$ cat src/rtl/uart_tx_arbiter.sv
// ============================================================================
// Module   : uart_tx_arbiter
// Brief    : Round-robin arbiter with packet locking that shares one UART TX
//            line (8N1, LSB first) between N byte-stream requesters.
// Revision : 1.0  initial release
// ============================================================================
`timescale 1ns/1ps
`default_nettype none

module uart_tx_arbiter #(
  parameter int N            = 4,
  parameter int CLKS_PER_BIT = 16,
  parameter int LOCK_TIMEOUT = 1024
) (
  input  logic                 clk,
  input  logic                 rst_n,
  input  logic [N-1:0]         req_valid,
  input  logic [8*N-1:0]       req_data,
  input  logic [N-1:0]         req_last,
  output logic [N-1:0]         req_ready,
  output logic                 tx,
  output logic                 busy,
  output logic [$clog2(N)-1:0] grant_id,
  output logic                 locked
);

  localparam int c_IDW = $clog2(N);
  localparam int c_BW  = $clog2(CLKS_PER_BIT);
  localparam int c_TW  = (LOCK_TIMEOUT > 0) ? $clog2(LOCK_TIMEOUT + 1) : 1;
  localparam logic [c_BW-1:0] c_BIT_LAST = c_BW'(CLKS_PER_BIT - 1);
  localparam logic [c_TW-1:0] c_TMO_LAST = c_TW'(LOCK_TIMEOUT - 1);

  typedef enum logic [1:0] {
    S_IDLE  = 2'd0,
    S_START = 2'd1,
    S_DATA  = 2'd2,
    S_STOP  = 2'd3
  } state_t;

  state_t            r_state;
  state_t            w_state_nxt;
  logic [c_BW-1:0]   r_bit_cnt;
  logic [2:0]        r_dat_cnt;
  logic [7:0]        r_shift;
  logic [c_IDW-1:0]  r_ptr;
  logic [c_IDW-1:0]  r_grant;
  logic [c_TW-1:0]   r_timer;
  logic              r_tx;
  logic              r_busy;
  logic              r_locked;

  logic              w_rr_found;
  logic [c_IDW-1:0]  w_rr_sel;
  logic [N-1:0]      w_ready;
  logic              w_hs;
  logic [c_IDW-1:0]  w_hs_id;
  logic [7:0]        w_hs_byte;
  logic              w_bit_end;

  // Round-robin search starting just after the last accepted requester.
  always_comb begin
    int               idx;
    logic [c_IDW-1:0] cand;
    idx        = 0;
    cand       = '0;
    w_rr_found = 1'b0;
    w_rr_sel   = '0;
    for (int k = 1; k <= N; k++) begin
      idx  = (int'(r_ptr) + k) % N;
      cand = c_IDW'(idx);
      if (!w_rr_found && req_valid[cand]) begin
        w_rr_found = 1'b1;
        w_rr_sel   = cand;
      end
    end
  end

  always_comb begin
    w_ready = '0;
    if (rst_n && (r_state == S_IDLE)) begin
      if (r_locked) begin
        w_ready[r_grant] = req_valid[r_grant];
      end else if (w_rr_found) begin
        w_ready[w_rr_sel] = 1'b1;
      end
    end
  end

  assign w_hs    = |(w_ready & req_valid);
  assign w_hs_id = r_locked ? r_grant : w_rr_sel;

  always_comb begin
    w_hs_byte = '0;
    for (int i = 0; i < N; i++) begin
      if (w_hs_id == c_IDW'(i)) begin
        w_hs_byte = req_data[8*i +: 8];
      end
    end
  end

  assign w_bit_end = (r_bit_cnt == c_BIT_LAST);

  always_ff @(posedge clk) begin
    if (!rst_n) begin
      r_state <= S_IDLE;
    end else begin
      r_state <= w_state_nxt;
    end
  end

  always_comb begin
    w_state_nxt = r_state;
    unique case (r_state)
      S_IDLE:  if (w_hs)                                w_state_nxt = S_START;
      S_START: if (w_bit_end)                           w_state_nxt = S_DATA;
      S_DATA:  if (w_bit_end && (r_dat_cnt == 3'd7))    w_state_nxt = S_STOP;
      S_STOP:  if (w_bit_end)                           w_state_nxt = S_IDLE;
      default:                                          w_state_nxt = S_IDLE;
    endcase
  end

  always_ff @(posedge clk) begin
    if (!rst_n) begin
      r_bit_cnt <= '0;
      r_dat_cnt <= '0;
      r_shift   <= '0;
      r_ptr     <= c_IDW'(N - 1);
      r_grant   <= '0;
      r_timer   <= '0;
      r_tx      <= 1'b1;
      r_busy    <= 1'b0;
      r_locked  <= 1'b0;
    end else begin
      unique case (r_state)
        S_IDLE: begin
          r_bit_cnt <= '0;
          r_dat_cnt <= '0;
          if (w_hs) begin
            r_shift  <= w_hs_byte;
            r_grant  <= w_hs_id;
            r_ptr    <= w_hs_id;
            r_locked <= ~req_last[w_hs_id];
            r_timer  <= '0;
            r_tx     <= 1'b0;
            r_busy   <= 1'b1;
          end else if ((LOCK_TIMEOUT > 0) && r_locked && !req_valid[r_grant]) begin
            // A stalled lock holder loses the line after LOCK_TIMEOUT idle clocks.
            if (r_timer == c_TMO_LAST) begin
              r_locked <= 1'b0;
              r_timer  <= '0;
            end else begin
              r_timer <= r_timer + 1'b1;
            end
          end
        end
        S_START: begin
          if (w_bit_end) begin
            r_bit_cnt <= '0;
            r_tx      <= r_shift[0];
          end else begin
            r_bit_cnt <= r_bit_cnt + 1'b1;
          end
        end
        S_DATA: begin
          if (w_bit_end) begin
            r_bit_cnt <= '0;
            r_shift   <= {1'b0, r_shift[7:1]};
            if (r_dat_cnt == 3'd7) begin
              r_dat_cnt <= '0;
              r_tx      <= 1'b1;
            end else begin
              r_dat_cnt <= r_dat_cnt + 1'b1;
              r_tx      <= r_shift[1];
            end
          end else begin
            r_bit_cnt <= r_bit_cnt + 1'b1;
          end
        end
        S_STOP: begin
          if (w_bit_end) begin
            r_bit_cnt <= '0;
            r_busy    <= 1'b0;
          end else begin
            r_bit_cnt <= r_bit_cnt + 1'b1;
          end
        end
        default: begin
          r_bit_cnt <= '0;
          r_dat_cnt <= '0;
        end
      endcase
    end
  end

  assign req_ready = w_ready;
  assign tx        = r_tx;
  assign busy      = r_busy;
  assign grant_id  = r_grant;
  assign locked    = r_locked;

endmodule

`default_nettype wire

$ cat config.mk
export PLATFORM = asap7
export DESIGN_NAME = uart_tx_arbiter
export DESIGN_NICKNAME = d
export VERILOG_FILES = /design/src/rtl/uart_tx_arbiter.sv
export SDC_FILE = /design/constraint.sdc
export NUM_CORES = 1
export LEC_CHECK = 0
export BUFFER_PORTS_ARGS = -buffer_cell BUFx3_ASAP7_75t_R
export CAP_MARGIN = 15
export CORE_ASPECT_RATIO = 0.75
export CORE_MARGIN = 2
export CORE_UTILIZATION = 27
export CORNER = BC
export CTS_BUF_LIST = BUFx16f_ASAP7_75t_R
export CTS_CLUSTER_DIAMETER = 30
export DETAILED_ROUTE_END_ITERATION = 16
export PLACE_DENSITY_LB_ADDON = 0.1
export SYNTH_ARGS = -nofsm -noshare
export SYNTH_HDL_FRONTEND = slang
export SYNTH_SLANG_ARGS = --single-unit
$ cat constraint.sdc
# times in ps, capacitances in fF
create_clock -name clk -period 220 [get_ports clk]
set_input_delay 22 -clock clk [delete_from_list [all_inputs] [get_ports clk]]
set_output_delay 22 -clock clk [all_outputs]
set_load 5 [all_outputs]
* Word-level counts from Yosys, hierarchy flattened
Cells that the tools add are included.
** Word-level totals
- RAM bits :: 0
- Input bits :: 42
- Bits in latches :: 0
- Flip-flop bits (word level) :: 35
- Memories kept :: 0
- Logic and storage cells :: 131
- ROM bits :: 0
** Operators by class
- $mul :: 0
- Shifts and indexed selects :: 0
- Eq/ne operators :: 14
- Divide/modulo/power cells :: 0
- Order comparisons :: 9
- Bitwise logic cells :: 3
- Reduce and logical (&&, ||, !) cells :: 29
- Multiplexer cells :: 59
- Add/sub/neg operators :: 7
** Operators by type and width (number)
- two-way mux 8 bit :: 6
- two-way mux 11 bit :: 3
- < comparator 2 x 3 -> 1 bit, second input constant :: 7
- two-way mux 1 bit :: 21
- two-way mux 2 bit :: 9
- two-way mux 4 bit :: 4
- one-hot mux 8 bit (2 select lines) :: 1
- binary-select mux 1 bit (select 2 bit) :: 6
- adder 11 x 1 -> 11 bit, second input constant :: 1
- == test 11 x 10 -> 1 bit, second input constant :: 1
- inequality test 2 bit, second input constant :: 5
- AND reduction 3 bit :: 3
- bitwise AND 4 bit :: 2
- == test 2 bit, second input constant :: 4
- logical AND 1 bit :: 8
- one-hot mux 2 bit (4 select lines) :: 1
- one-hot mux 4 bit (2 select lines) :: 1
- AND reduction 4 bit :: 2
- nonzero test 2 bit :: 4
- two-way mux 3 bit :: 2
- one-hot mux 3 bit (2 select lines) :: 1
- AND reduction 2 bit :: 3
- adder 2 x 1 -> 2 bit, second input constant :: 2
- adder 2 bit, second input constant :: 2
- other kinds (15) :: 22

* Logic depth before layout (Yosys ltp)
Gate-level depths: netlist of run 1.
- Word-level depth :: 24
- Depth in mapped cells :: 9

* Worst setup path before layout of run 1
No wires, ideal clock.
- Path type :: reg-to-reg
- From :: register r_grant[0], in the netlist grant_id[0]
- To :: register r_timer[9]
- Setup slack :: -35.1 ps
- Data required time :: 204.7 ps
- Arrival :: 239.8 ps
- Library setup time :: 15.3 ps
- Cell stages (with the launch flop) :: 8
- Cells stage by stage :: DFFHQNx1 INVx2 AO21x1 AO211x2 OR5x2 OR4x2 XOR2x2 AND3x1
** Between the ends
- Longest elaborated chain between the ends :: 11
- Elaborated cells between the ends (all ways) :: 17
- Those cells by class :: order compare: 2; mux: 7; bitwise: 2; reduce/logical: 6
** Ends and longest elaborated chain
- start: declaration :: line 46 : logic [c_IDW-1:0] r_grant;
- start signal: assignment :: line 140 : r_grant <= w_hs_id;
- < comparator 2 x 3 -> 1 bit (not written as such) or >= comparator 2 x 1 -> 1 bit (tied branches) :: line 82 : w_ready[r_grant] = req_valid[r_grant];
- logical AND 1 bit (not written as such) :: line 82
- two-way mux 1 bit (not written as such) :: line 82
- demux 1 bit (select 2 bit) :: line 82
- bitwise AND 4 bit (no line)
- two-way mux 4 bit :: line 81 : if (r_locked) begin
- two-way mux 4 bit :: line 80 : if (rst_n && (r_state == S_IDLE)) begin
- bitwise AND 4 bit :: line 89 : assign w_hs = |(w_ready & req_valid);
- OR reduction 4 bit :: line 89
- nonzero test 2 bit (no line)
- AND reduction 2 bit (no line)
- end signal: assignment :: line 152 : r_timer <= r_timer + 1'b1;
- end: declaration :: line 47 : logic [c_TW-1:0] r_timer;
Parallel ways exist; a longest one is shown, timed or not. The select of a mux whose other input is x is not followed.
A chain may end at the register's enable or synchronous reset.

* Final worst setup path of run 1
Same ends and word-level chain as after synthesis.

==> impl_metrics.json, run 1 <==
{
  "ys_top_cells_by_count": "DFFHQNx1, INVx1, NAND2x1",
  "setup.worst_path.start": "grant_id[0]",
  "critPathLaunchType": "flip-flop",
  "dieArea_sq_um": 250,
  "grt_pass1_wl_um": 1440,
  "relSlewSlack": 0.752,
  "clk_latency_ps": 33,
  "cp_top_family": "simple AND/OR/NAND/NOR gates",
  "ys_ff_latch": 35,
  "place_ws_ps": -8.12,
  "clkSlewWorstSetupHoldPaths_ps": 8,
  "antenna_cells": 0,
  "hold_path.class": "in -> reg",
  "max_clock_freq_mhz": 4440,
  "numCtsBuffers": 5,
  "peakVddDrop_mv": 7.59,
  "async_reset_ff_frac": 0,
  "synth_top_area_share": 0.272,
  "hold_buffers": 0,
  "grt_pass1_vias": 2797,
  "vias_per_cell": 6.72,
  "initial_core_util": 0.278,
  "crit_slowest_cell": "DFFHQNx2",
  "synth_seq_area_share": 0.272,
  "critPathMaxFanout": 4,
  "slew_violations": 0,
  "worst-path-buf-inv": 0,
  "top_layer": "M5",
  "final_layout_size_suffix_gt1_frac": 0.508,
  "io_buffers": 50,
  "critical_path.cell_chain": "AND2x2 > AO21x1 > AO211x2 > OR5x2 > OR4x2 > XOR2x2 > AND3x1",
  "end_kind": "flip-flop",
  "first_pass_iters": 3,
  "grt_max_degree": 32,
  "whs_ps": 23.8,
  "clock_sinks": 35,
  "min_from": "req_last[3]",
  "pwr_density_cell_nw_per_um2": 36800,
  "syn2layout_area_growth_pct": 30.8,
  "finalSetupViolations": 17,
  "clk_path_buf_depth": 2,
  "setup_ws_ps": -5.16,
  "tightest_slew_ps": 79.3,
  "reg2reg_from": "grant_id[0]",
  "syn_nets": 339,
  "critPathRequiredTime_ps": 243,
  "drv_cap": 0,
  "grt_overflow": 0,
  "route.m3.wl_um": 358,
  "m2Wirelength_um": 453,
  "criticalPathCategory": "reg -> reg",
  "crit_arrival_ps": 248,
  "syn-cell-area_sq_um": 37.5,
  "track_usage": 0.0450,
  "rsz0062_at_grt": "true",
  "ant_nets": 0,
  "wl_per_cell_um": 2.07,
  "core-area_sq_um": 135,
  "setup_tns_ps": -53.0,
  "finalCriticalPeriod_ps": 225,
  "dieHeight_um": 14.2,
  "drtIter0Drc": 35,
  "drc": 0,
  "vias": 3038,
  "netlist_instances": 297,
  "status": "finished, violations left",
  "yosysWarnings": 1,
  "violations": "negative setup slack",
  "place_inst": 440,
  "syn_area_per_cell_sq_um": 0.126,
  "fin_cells": 452,
  "place_hpwl_um": 728,
  "gp_congestion": 0.530,
  "hold_viol": 0,
  "chipWidth_um": 17.6,
  "slowest_delay_ps": 48,
  "routed_wl_um": 934,
  "synth_ff_type": "DFFHQNx1",
  "synthTopCellsByArea": "DFFHQNx1, OA211x2, NAND2x1",
  "yosysUniqueCellTypes": 43,
  "period_share": 1.02,
  "synth_most_common_cell": "DFFHQNx1",
  "final_nets": 419,
  "dr_wl_m4_um": 68,
  "yosysTopAreaCell": "DFFHQNx1",
  "rows": 37,
  "fin_worst_skew_ps": 2.75,
  "cts_tree": "built",
  "p_leak_nw": 32.7,
  "cts_root_buf": "BUFx16f",
  "io_pins": 51,
  "cts_max_level": 2
}
[metal layers]
layer	global-route usage	up-vias
M7	0	-
M6	0	0
M5	0.0146	0
M4	0.0193	36
M3	0.0710	121
M2	0.117	1635
M1	-	1246
[cells in the final DEF (no fill, tap or decap), drive strengths merged]
cell	instances
BUF	95
INV	37
DFFHQN	35
NAND2	25
OA211	22
AND3	17
OA21	16
AND2	16
OR3	14
AO21	13
AND4	12
NOR2	9
OAI21	8
AOI211	8
OA31	7
AOI221	6
OR2	6
AO32	4
XOR2	4
OR5	4
AO22	4
AO221	3
OR4	3
AO31	2
AO211	2
AOI21	2
NAND3	1
NOR3	1
OA222	1
XNOR2	1
[sequential cells by signal, indices dropped and copies added, names as in the netlist]
| name | count |
|---|---|
| busy | 1 |
| r_state | 2 |
| locked | 1 |
| r_dat_cnt | 3 |
| tx | 1 |
| r_bit_cnt | 4 |
| r_timer | 11 |
| r_ptr | 2 |
| grant_id | 2 |
| r_shift | 8 |
[area by class of cell]
cell class | instances | area, sq um
clock buffer | 6 | 1.92
multi-input combinational | 211 | 24.4
fill | 677 | 85.8
tap | 74 | 2.16
timing repair buffer | 89 | 8.54
clock inverter | 2 | 0.146
inverter | 35 | 1.63
sequential | 35 | 10.2
[what timing repair did]
action                     in CTS  in global routing
setup buffers                   4                  0
setup endpoints to repair       5                 27
gates resized for setup         7                  7
pin swaps                       5                  6
[per-stage QoR]
| step | util | cell area, sq um | total power [mW] |
|---|---|---|---|
| 2_1_floorplan | - | 37.6 | 1.20 |
| 3_3_place_gp | 0.342 | 46.1 | 1.41 |
| 3_5_place_dp | 0.342 | 46.1 | 1.41 |
| 4_1_cts | 0.362 | 48.8 | 1.81 |
| 5_1_grt | 0.364 | 49.0 | 1.87 |
| 6_report | 0.364 | 49.0 | 1.80 |
[where the power goes]
group          internal [mW]  leakage [nW]  switching, mW
clock network          0.252          2.05          0.117
logic                  0.542          24.9          0.513
registers              0.334          5.70         0.0449
[worst paths after layout]
check                                    to  slack (ps)  depth (start not counted)
worst max-delay path             r_timer[9]          -5                          7
worst min-delay path                 locked          24                          4
worst max register to register   r_timer[9]          -5                          7
worst min register to register  r_timer[10]          43                          2
[logic make-up (layout without fill, tap and decap cells)]
kind of cell,Yosys count,in the layout,share of synthesized area
buf+inv,51,132,0.0805
flops,35,35,0.272
xor+xnor,5,5,0.0214
simple gates,108,108,0.273
compound gates,98,98,0.353
[worst reg2reg max path, stage by stage (launching register included)]
cell and delay, ps:
DFFHQNx2 48, AND2x2 20, AO21x1 18, AO211x2 19, OR5x2 35, OR4x2 33
XOR2x2 25, AND3x1 17
Power figures use the tool's default switching activity.
==> run 2: changes to the inputs <==
- ABC_AREA: default -> 1
==> run 2 against run 1 <==
  * Sequential cell count stayed put
  * Non-clock buffer count rose by 47
  * Critical path type is now reg -> out
  * Global-route usage barely moved
  * Register-to-register slack worse by 67 ps
  * Clock-buffer cell count is 1 lower
  * The flow still finishes with violations (negative setup slack)
  * First-iteration DRC count is 60% higher
  * Via count is 13% higher
  * Die area up 15%
  * Total power rose by 56%
==> impl_metrics.json, run 2 <==
{
  "clk_latency_ps": 31,
  "synth_ff_type": "DFFHQNx1",
  "grt_max_degree": 19,
  "status": "finished, violations left",
  "syn2layout_area_growth_pct": 37.3,
  "crit_arrival_ps": 271,
  "criticalPathCategory": "reg -> out",
  "drc": 0,
  "io_pins": 51,
  "clkSlewWorstSetupHoldPaths_ps": 7,
  "initial_core_util": 0.281,
  "numCtsBuffers": 5,
  "slew_violations": 0,
  "finalSetupViolations": 31,
  "syn-cell-area_sq_um": 45.0,
  "syn_nets": 424,
  "fillers": 806,
  "first_pass_iters": 3,
  "vias_per_cell": 5.80,
  "yosysTopAreaCell": "DFFHQNx1",
  "hold_buffers": 0,
  "mostFrequentLayoutCell": "BUFx3",
  "rsz0062_at_grt": "true",
  "cts_root_buf": "BUFx16f",
  "grt_overflow": 0,
  "wl_per_cell_um": 1.76,
  "final_layout_size_suffix_gt1_frac": 0.391,
  "drtIter0Drc": 56,
  "async_reset_ff_frac": 0,
  "synth_seq_area_share": 0.227,
  "synth_top_area_share": 0.227,
  "dieArea_sq_um": 287,
  "critPathRequiredTime_ps": 198,
  "cts_tree": "built",
  "p_leak_nw": 42.3,
  "yosysUniqueCellTypes": 33,
  "ant_nets": 0,
  "critPathLaunchType": "flip-flop",
  "cp_top_family": "buffers and inverters",
  "antenna_cells": 0,
  "syn_area_per_cell_sq_um": 0.118,
  "crit_slowest_cell": "DFFHQNx1",
  "setup_tns_ps": -1996,
  "finalCriticalPeriod_ps": 293,
  "violations": "negative setup slack",
  "netlist_instances": 382,
  "setup_ws_ps": -72.7,
  "ys_top_cells_by_count": "NAND2x1, NOR2x1, INVx1",
  "critical_path.cell_chain": "BUFx6f > BUFx6f > OAI21x1 > BUFx6f > NOR2x2 > NAND2x1 > NOR2x1 > NOR2x1 > NOR3x1 > BUFx3 > AOI21x1 > BUFx3 > NOR2x1 > BUFx3",
  "power_mw": 2.81,
  "end_kind": "output pin",
  "final_nets": 554,
  "rows": 40,
  "synthTopCellsByArea": "DFFHQNx1, NAND2x1, NAND3x1",
  "core-area_sq_um": 160,
  "fin_worst_skew_ps": 2.14,
  "grt_pass1_wl_um": 1720,
  "critPathMaxFanout": 5,
  "worst-path-buf-inv": 6,
  "io_buffers": 50,
  "tightest_slew_ps": 89.1,
  "reg_top3": "r_timer (11), r_shift (8), r_bit_cnt (4)",
  "clock_sinks": 35,
  "largest_register_ff_count": 11,
  "rrSetupSlack_ps": -72,
  "cts_max_level": 2,
  "period_share": 1.33,
  "relSlewSlack": 0.721,
  "clk_path_buf_depth": 2,
  "vias": 3434,
  "gp_congestion": 0.554,
  "hold_viol": 0,
  "yosysWarnings": 1,
  "dieHeight_um": 15.2,
  "synth_most_common_cell": "NAND2x1",
  "drv_cap": 0,
  "peakVddDrop_mv": 9.52,
  "place_hpwl_um": 835,
  "chipWidth_um": 18.9,
  "routed_wl_um": 1040,
  "grt_pass1_vias": 3301,
  "track_usage": 0.0455,
  "hold_path.class": "in -> reg",
  "top_register": "r_timer",
  "final_cell_mix": "BUFx3, NAND2x1, NOR2x1, INVx1",
  "pwr_density_cell_nw_per_um2": 45600,
  "slowest_delay_ps": 43,
  "max_clock_freq_mhz": 3420,
  "ys_ff_latch": 35
}
run 2: cell type report:
cell class	instances	area (sq um)	share of cell area
clock buffers	5	1.60	0.0260
repair buffers	136	13.4	0.216
well taps	80	2.33	0.0378
flip-flops and latches	35	10.2	0.165
inverters	52	2.42	0.0392
multi-input cells	282	31.7	0.513
clock inverters	2	0.117	0.00189
run 2: tightest hold or removal path: cells and delay by family:
kind / cells / cell delay, ps
AND/OR/NAND/NOR: 1 / 8
AO/OA/AOI/OAI: 3 / 24
buffers and inverters: 1 / 10
run 2: kinds of logic after synthesis:
kind of cell              after synthesis  synth area share
DFF                                    35             0.227
xor gates and xnor gates                5            0.0178
buffers and inverters                  66            0.0840
and+or+nand+nor                       201             0.478
AOI/OAI and AO/OA                      75             0.193
run 2: metrics by stage:
step / cell area (sq um) / hold WS (ps) / cells / utilization / setup slack [ps]
final: 61.7 / 23.8 / 592 / 0.386 / -72.7
after global routing: 61.7 / 24.1 / 592 / 0.386 / -83.9
after CTS: 61.6 / 24.2 / 592 / 0.386 / -74.7
after detailed placement: 57.3 / 35.2 / 569 / 0.358 / -72.6
after global placement: 57.3 / 35.2 / 569 / 0.358 / -76.0
after floorplan: 45.1 / 34.1 / 382 / - / -70.6
run 2: routing by layer:
metal / wire, um / GRT usage / part of all wire / vias to the layer above
M5: 27 / 0.0102 / 0.026 / 0
M1: - / - / - / 1486
M6: 0 / 0 / 0 / 0
M2: 548 / 0.126 / 0.53 / 1804
M3: 406 / 0.0716 / 0.39 / 113
M7: 0 / 0 / 0 / -
M4: 60 / 0.0142 / 0.058 / 31
run 2: final timing paths:
kind,cells past startpoint,startpoint,end
worst max register to register,16,r_ptr[0],r_shift[1]
worst min register to register,1,tx,tx
worst max-delay path,14,r_ptr[0],req_ready[3]
worst min-delay path,5,req_data[31],r_shift[7]
run 2: timing repair:
action / 4_1_cts / 5_1_grt
resized for setup: 27 / 2
hold endpoints to repair: 0 / 0
pin swaps: 48 / 11
setup buffers: 14 / 1
cloned: 3 / 0
setup endpoints to repair: 31 / 31
run 2: power breakdown:
part / switching (mW) / internal, mW / leakage, nW
Clock: 0.106 / 0.209 / 1.70
Combinational: 1.19 / 0.953 / 35.0
Sequential: 0.0228 / 0.331 / 5.64
Total: 1.32 / 1.49 / 42.3
==> run 3: changes to the inputs <==
- PLACE_DENSITY: default -> 0.45
- PLACE_DENSITY_LB_ADDON: 0.1 -> default
==> run 3 against run 2 <==
  * Sequential power hardly changed
  * Non-clock buffer count shrank 3
  * The flow still finishes with violations (negative setup slack)
  * Combinational power is 5% lower
==> impl_metrics.json, run 3 (synthesized netlist as in run 2, its figures left out) <==
{
  "status": "finished, violations left",
  "violations": "negative setup slack",
  "top_register": "r_timer",
  "cts_tree": "built",
  "io_buffers": 50,
  "fin_area_sq_um": 61.0,
  "crit_arrival_ps": 317,
  "finalCriticalPeriod_ps": 290,
  "crit_path_frequent_cell": "NAND2x2",
  "place_hpwl_um": 827,
  "hold_viol": 0,
  "relSlewSlack": 0.724,
  "chipWidth_um": 18.9,
  "p_sw_frac": 0.470,
  "finalSetupViolations": 31,
  "period_share": 1.32,
  "drtIter0Drc": 45,
  "rrSetupSlack_ps": -70,
  "dieArea_sq_um": 287,
  "rsz0062_at_grt": "true",
  "drv_cap": 0,
  "ant_nets": 0,
  "hold_path.class": "in -> reg",
  "internal_power_mw": 1.44,
  "initial_core_util": 0.281,
  "antenna_cells": 0,
  "final_layout_size_suffix_gt1_frac": 0.377,
  "track_usage": 0.0427,
  "critPathLaunchType": "flip-flop",
  "pwr_density_cell_nw_per_um2": 44700,
  "fillers": 818,
  "worst-path-buf-inv": 5,
  "first_pass_iters": 2,
  "reg2reg_from": "r_ptr[0]",
  "p_clk_frac": 0.118,
  "criticalPathCategory": "reg -> reg",
  "cts_root_buf": "BUFx16f",
  "core-area_sq_um": 160,
  "end_kind": "flip-flop",
  "tightest_slew_ps": 88.5,
  "routed_wl_um": 983,
  "vias_per_cell": 5.82,
  "slew_violations": 0,
  "rows": 40,
  "hold_buffers": 0,
  "wl_per_cell_um": 1.67,
  "final_nets": 550,
  "critPathMaxFanout": 8,
  "gp_congestion": 0.538,
  "r2r-end": "r_shift[3]",
  "drc": 0,
  "grt_max_degree": 18,
  "syn2layout_area_growth_pct": 35.6,
  "io_pins": 51,
  "setup_ws_ps": -70.4,
  "fin_worst_skew_ps": 1.95,
  "critical_path.cell_chain": "BUFx6f > BUFx6f > XNOR2x2 > NAND2x2 > NAND2x2 > OAI21x1 > INVx2 > AOI21x1 > NAND2x2 > NAND2x2 > OAI21x1 > BUFx3 > NOR2x2 > AOI21x1 > BUFx6f > OAI21x1 > NOR2x1",
  "dpl_cell_area_sq_um": 57.6,
  "cts_max_level": 2,
  "clkSlewWorstSetupHoldPaths_ps": 8,
  "worstRegToRegCells": 17,
  "clk_path_buf_depth": 2,
  "grt_pass1_wl_um": 1620,
  "setup_tns_ps": -1956,
  "final_cell_mix": "BUFx3, NAND2x1, NOR2x1, INVx1",
  "pwr-share-seq": 0.130,
  "comb_power_share": 0.752,
  "min_to": "r_state[1]",
  "crit_slowest_cell": "DFFHQNx1",
  "mostFrequentLayoutCell": "BUFx3",
  "p_sw_mw": 1.28,
  "reg_top3": "r_timer (11), r_shift (8), r_bit_cnt (4)",
  "grt_pass1_vias": 3273,
  "critPathRequiredTime_ps": 247,
  "hold_path_depth": 4,
  "peakVddDrop_mv": 9.16,
  "grt_overflow": 0,
  "min_from": "rst_n",
  "vias": 3426,
  "power_mw": 2.73,
  "max_clock_freq_mhz": 3440,
  "clk_latency_ps": 31,
  "slowest_delay_ps": 43,
  "cp_top_family": "buffers and inverters",
  "numCtsBuffers": 5,
  "dieHeight_um": 15.2,
  "p_leak_nw": 41.4,
  "largest_register_ff_count": 11,
  "clock_sinks": 35
}
## run 3: cell types whose count changed in the layout (fill, tap and decap cells not counted), moves of 2 or more
| cell | before | now |
|---|---|---|
| NOR2x1 | 46 | 48 |
| NOR2x2 | 14 | 11 |
| INVx2 | 7 | 5 |
| INVx1 | 45 | 47 |
| BUFx6f | 21 | 18 |
## run 3: stage by stage
stage               cells  utilization  hold slack, ps  setup WS (ps)
floorplan             382            -            34.1          -70.6
global placement      574        0.360            37.4          -70.7
global route          589        0.381            24.5          -83.3
finish                589        0.381            23.9          -70.4
CTS                   587        0.380            21.5          -71.1
detailed placement    574        0.360            36.5          -71.3
## run 3: layout make-up
type                    instances  area (sq um)  area share
well taps                      80          2.33      0.0383
repair buffers                133          12.8       0.210
multi-input cells             281          31.4       0.515
flip-flops and latches         35          10.2       0.167
clock buffers                   5          1.60      0.0263
clock inverters                 3         0.204     0.00335
inverters                      52          2.41      0.0395
## run 3: power by group through the flow
stage	logic, mW	registers, mW	clock network [mW]
detailed placement	1.94	0.360	0
floorplan	1.42	0.361	0
finish	2.05	0.355	0.322
global route	2.15	0.357	0.336
CTS	2.05	0.355	0.329
global placement	1.94	0.360	0
## run 3: worst reg2reg max path, stage by stage, from the launching register on
cell      delay [ps]
DFFHQNx1          43
BUFx6f            19
BUFx6f            15
XNOR2x2           27
NAND2x2           14
NAND2x2            9
OAI21x1           17
INVx2              8
AOI21x1           19
NAND2x2           10
NAND2x2           10
OAI21x1           15
BUFx3             20
NOR2x2            10
AOI21x1           11
BUFx6f            18
OAI21x1           13
NOR2x1             8
## run 3: worst max-delay path by stage
stage             start            to  cells after the start
2_1_floorplan  r_ptr[0]    r_shift[0]                     16
3_3_place_gp   r_ptr[0]    r_shift[3]                     17
3_5_place_dp   r_ptr[0]            tx                     17
4_1_cts        r_ptr[0]  req_ready[2]                     14
5_1_grt        r_ptr[0]    r_shift[1]                     16
6_report       r_ptr[0]    r_shift[3]                     17
## run 3: layer usage
layer / track usage / up-vias / wire (um) / part of all wire
M3: 0.0699 / 90 / 403 / 0.41
M1: - / 1478 / - / -
M4: 0.0138 / 34 / 53 / 0.054
M5: 0.0124 / 0 / 33 / 0.034
M6: 0 / 0 / 0 / 0
M7: 0 / - / 0 / 0
M2: 0.113 / 1824 / 493 / 0.50
## run 3: repair_timing
| item | 4_1_cts | 5_1_grt |
|---|---|---|
| gates resized for setup | 21 | 3 |
| pin swaps | 26 | 9 |
| setup buffers | 4 | 2 |
| endpoints found under the setup margin | 31 | 31 |
| cloned | 1 | 0 |
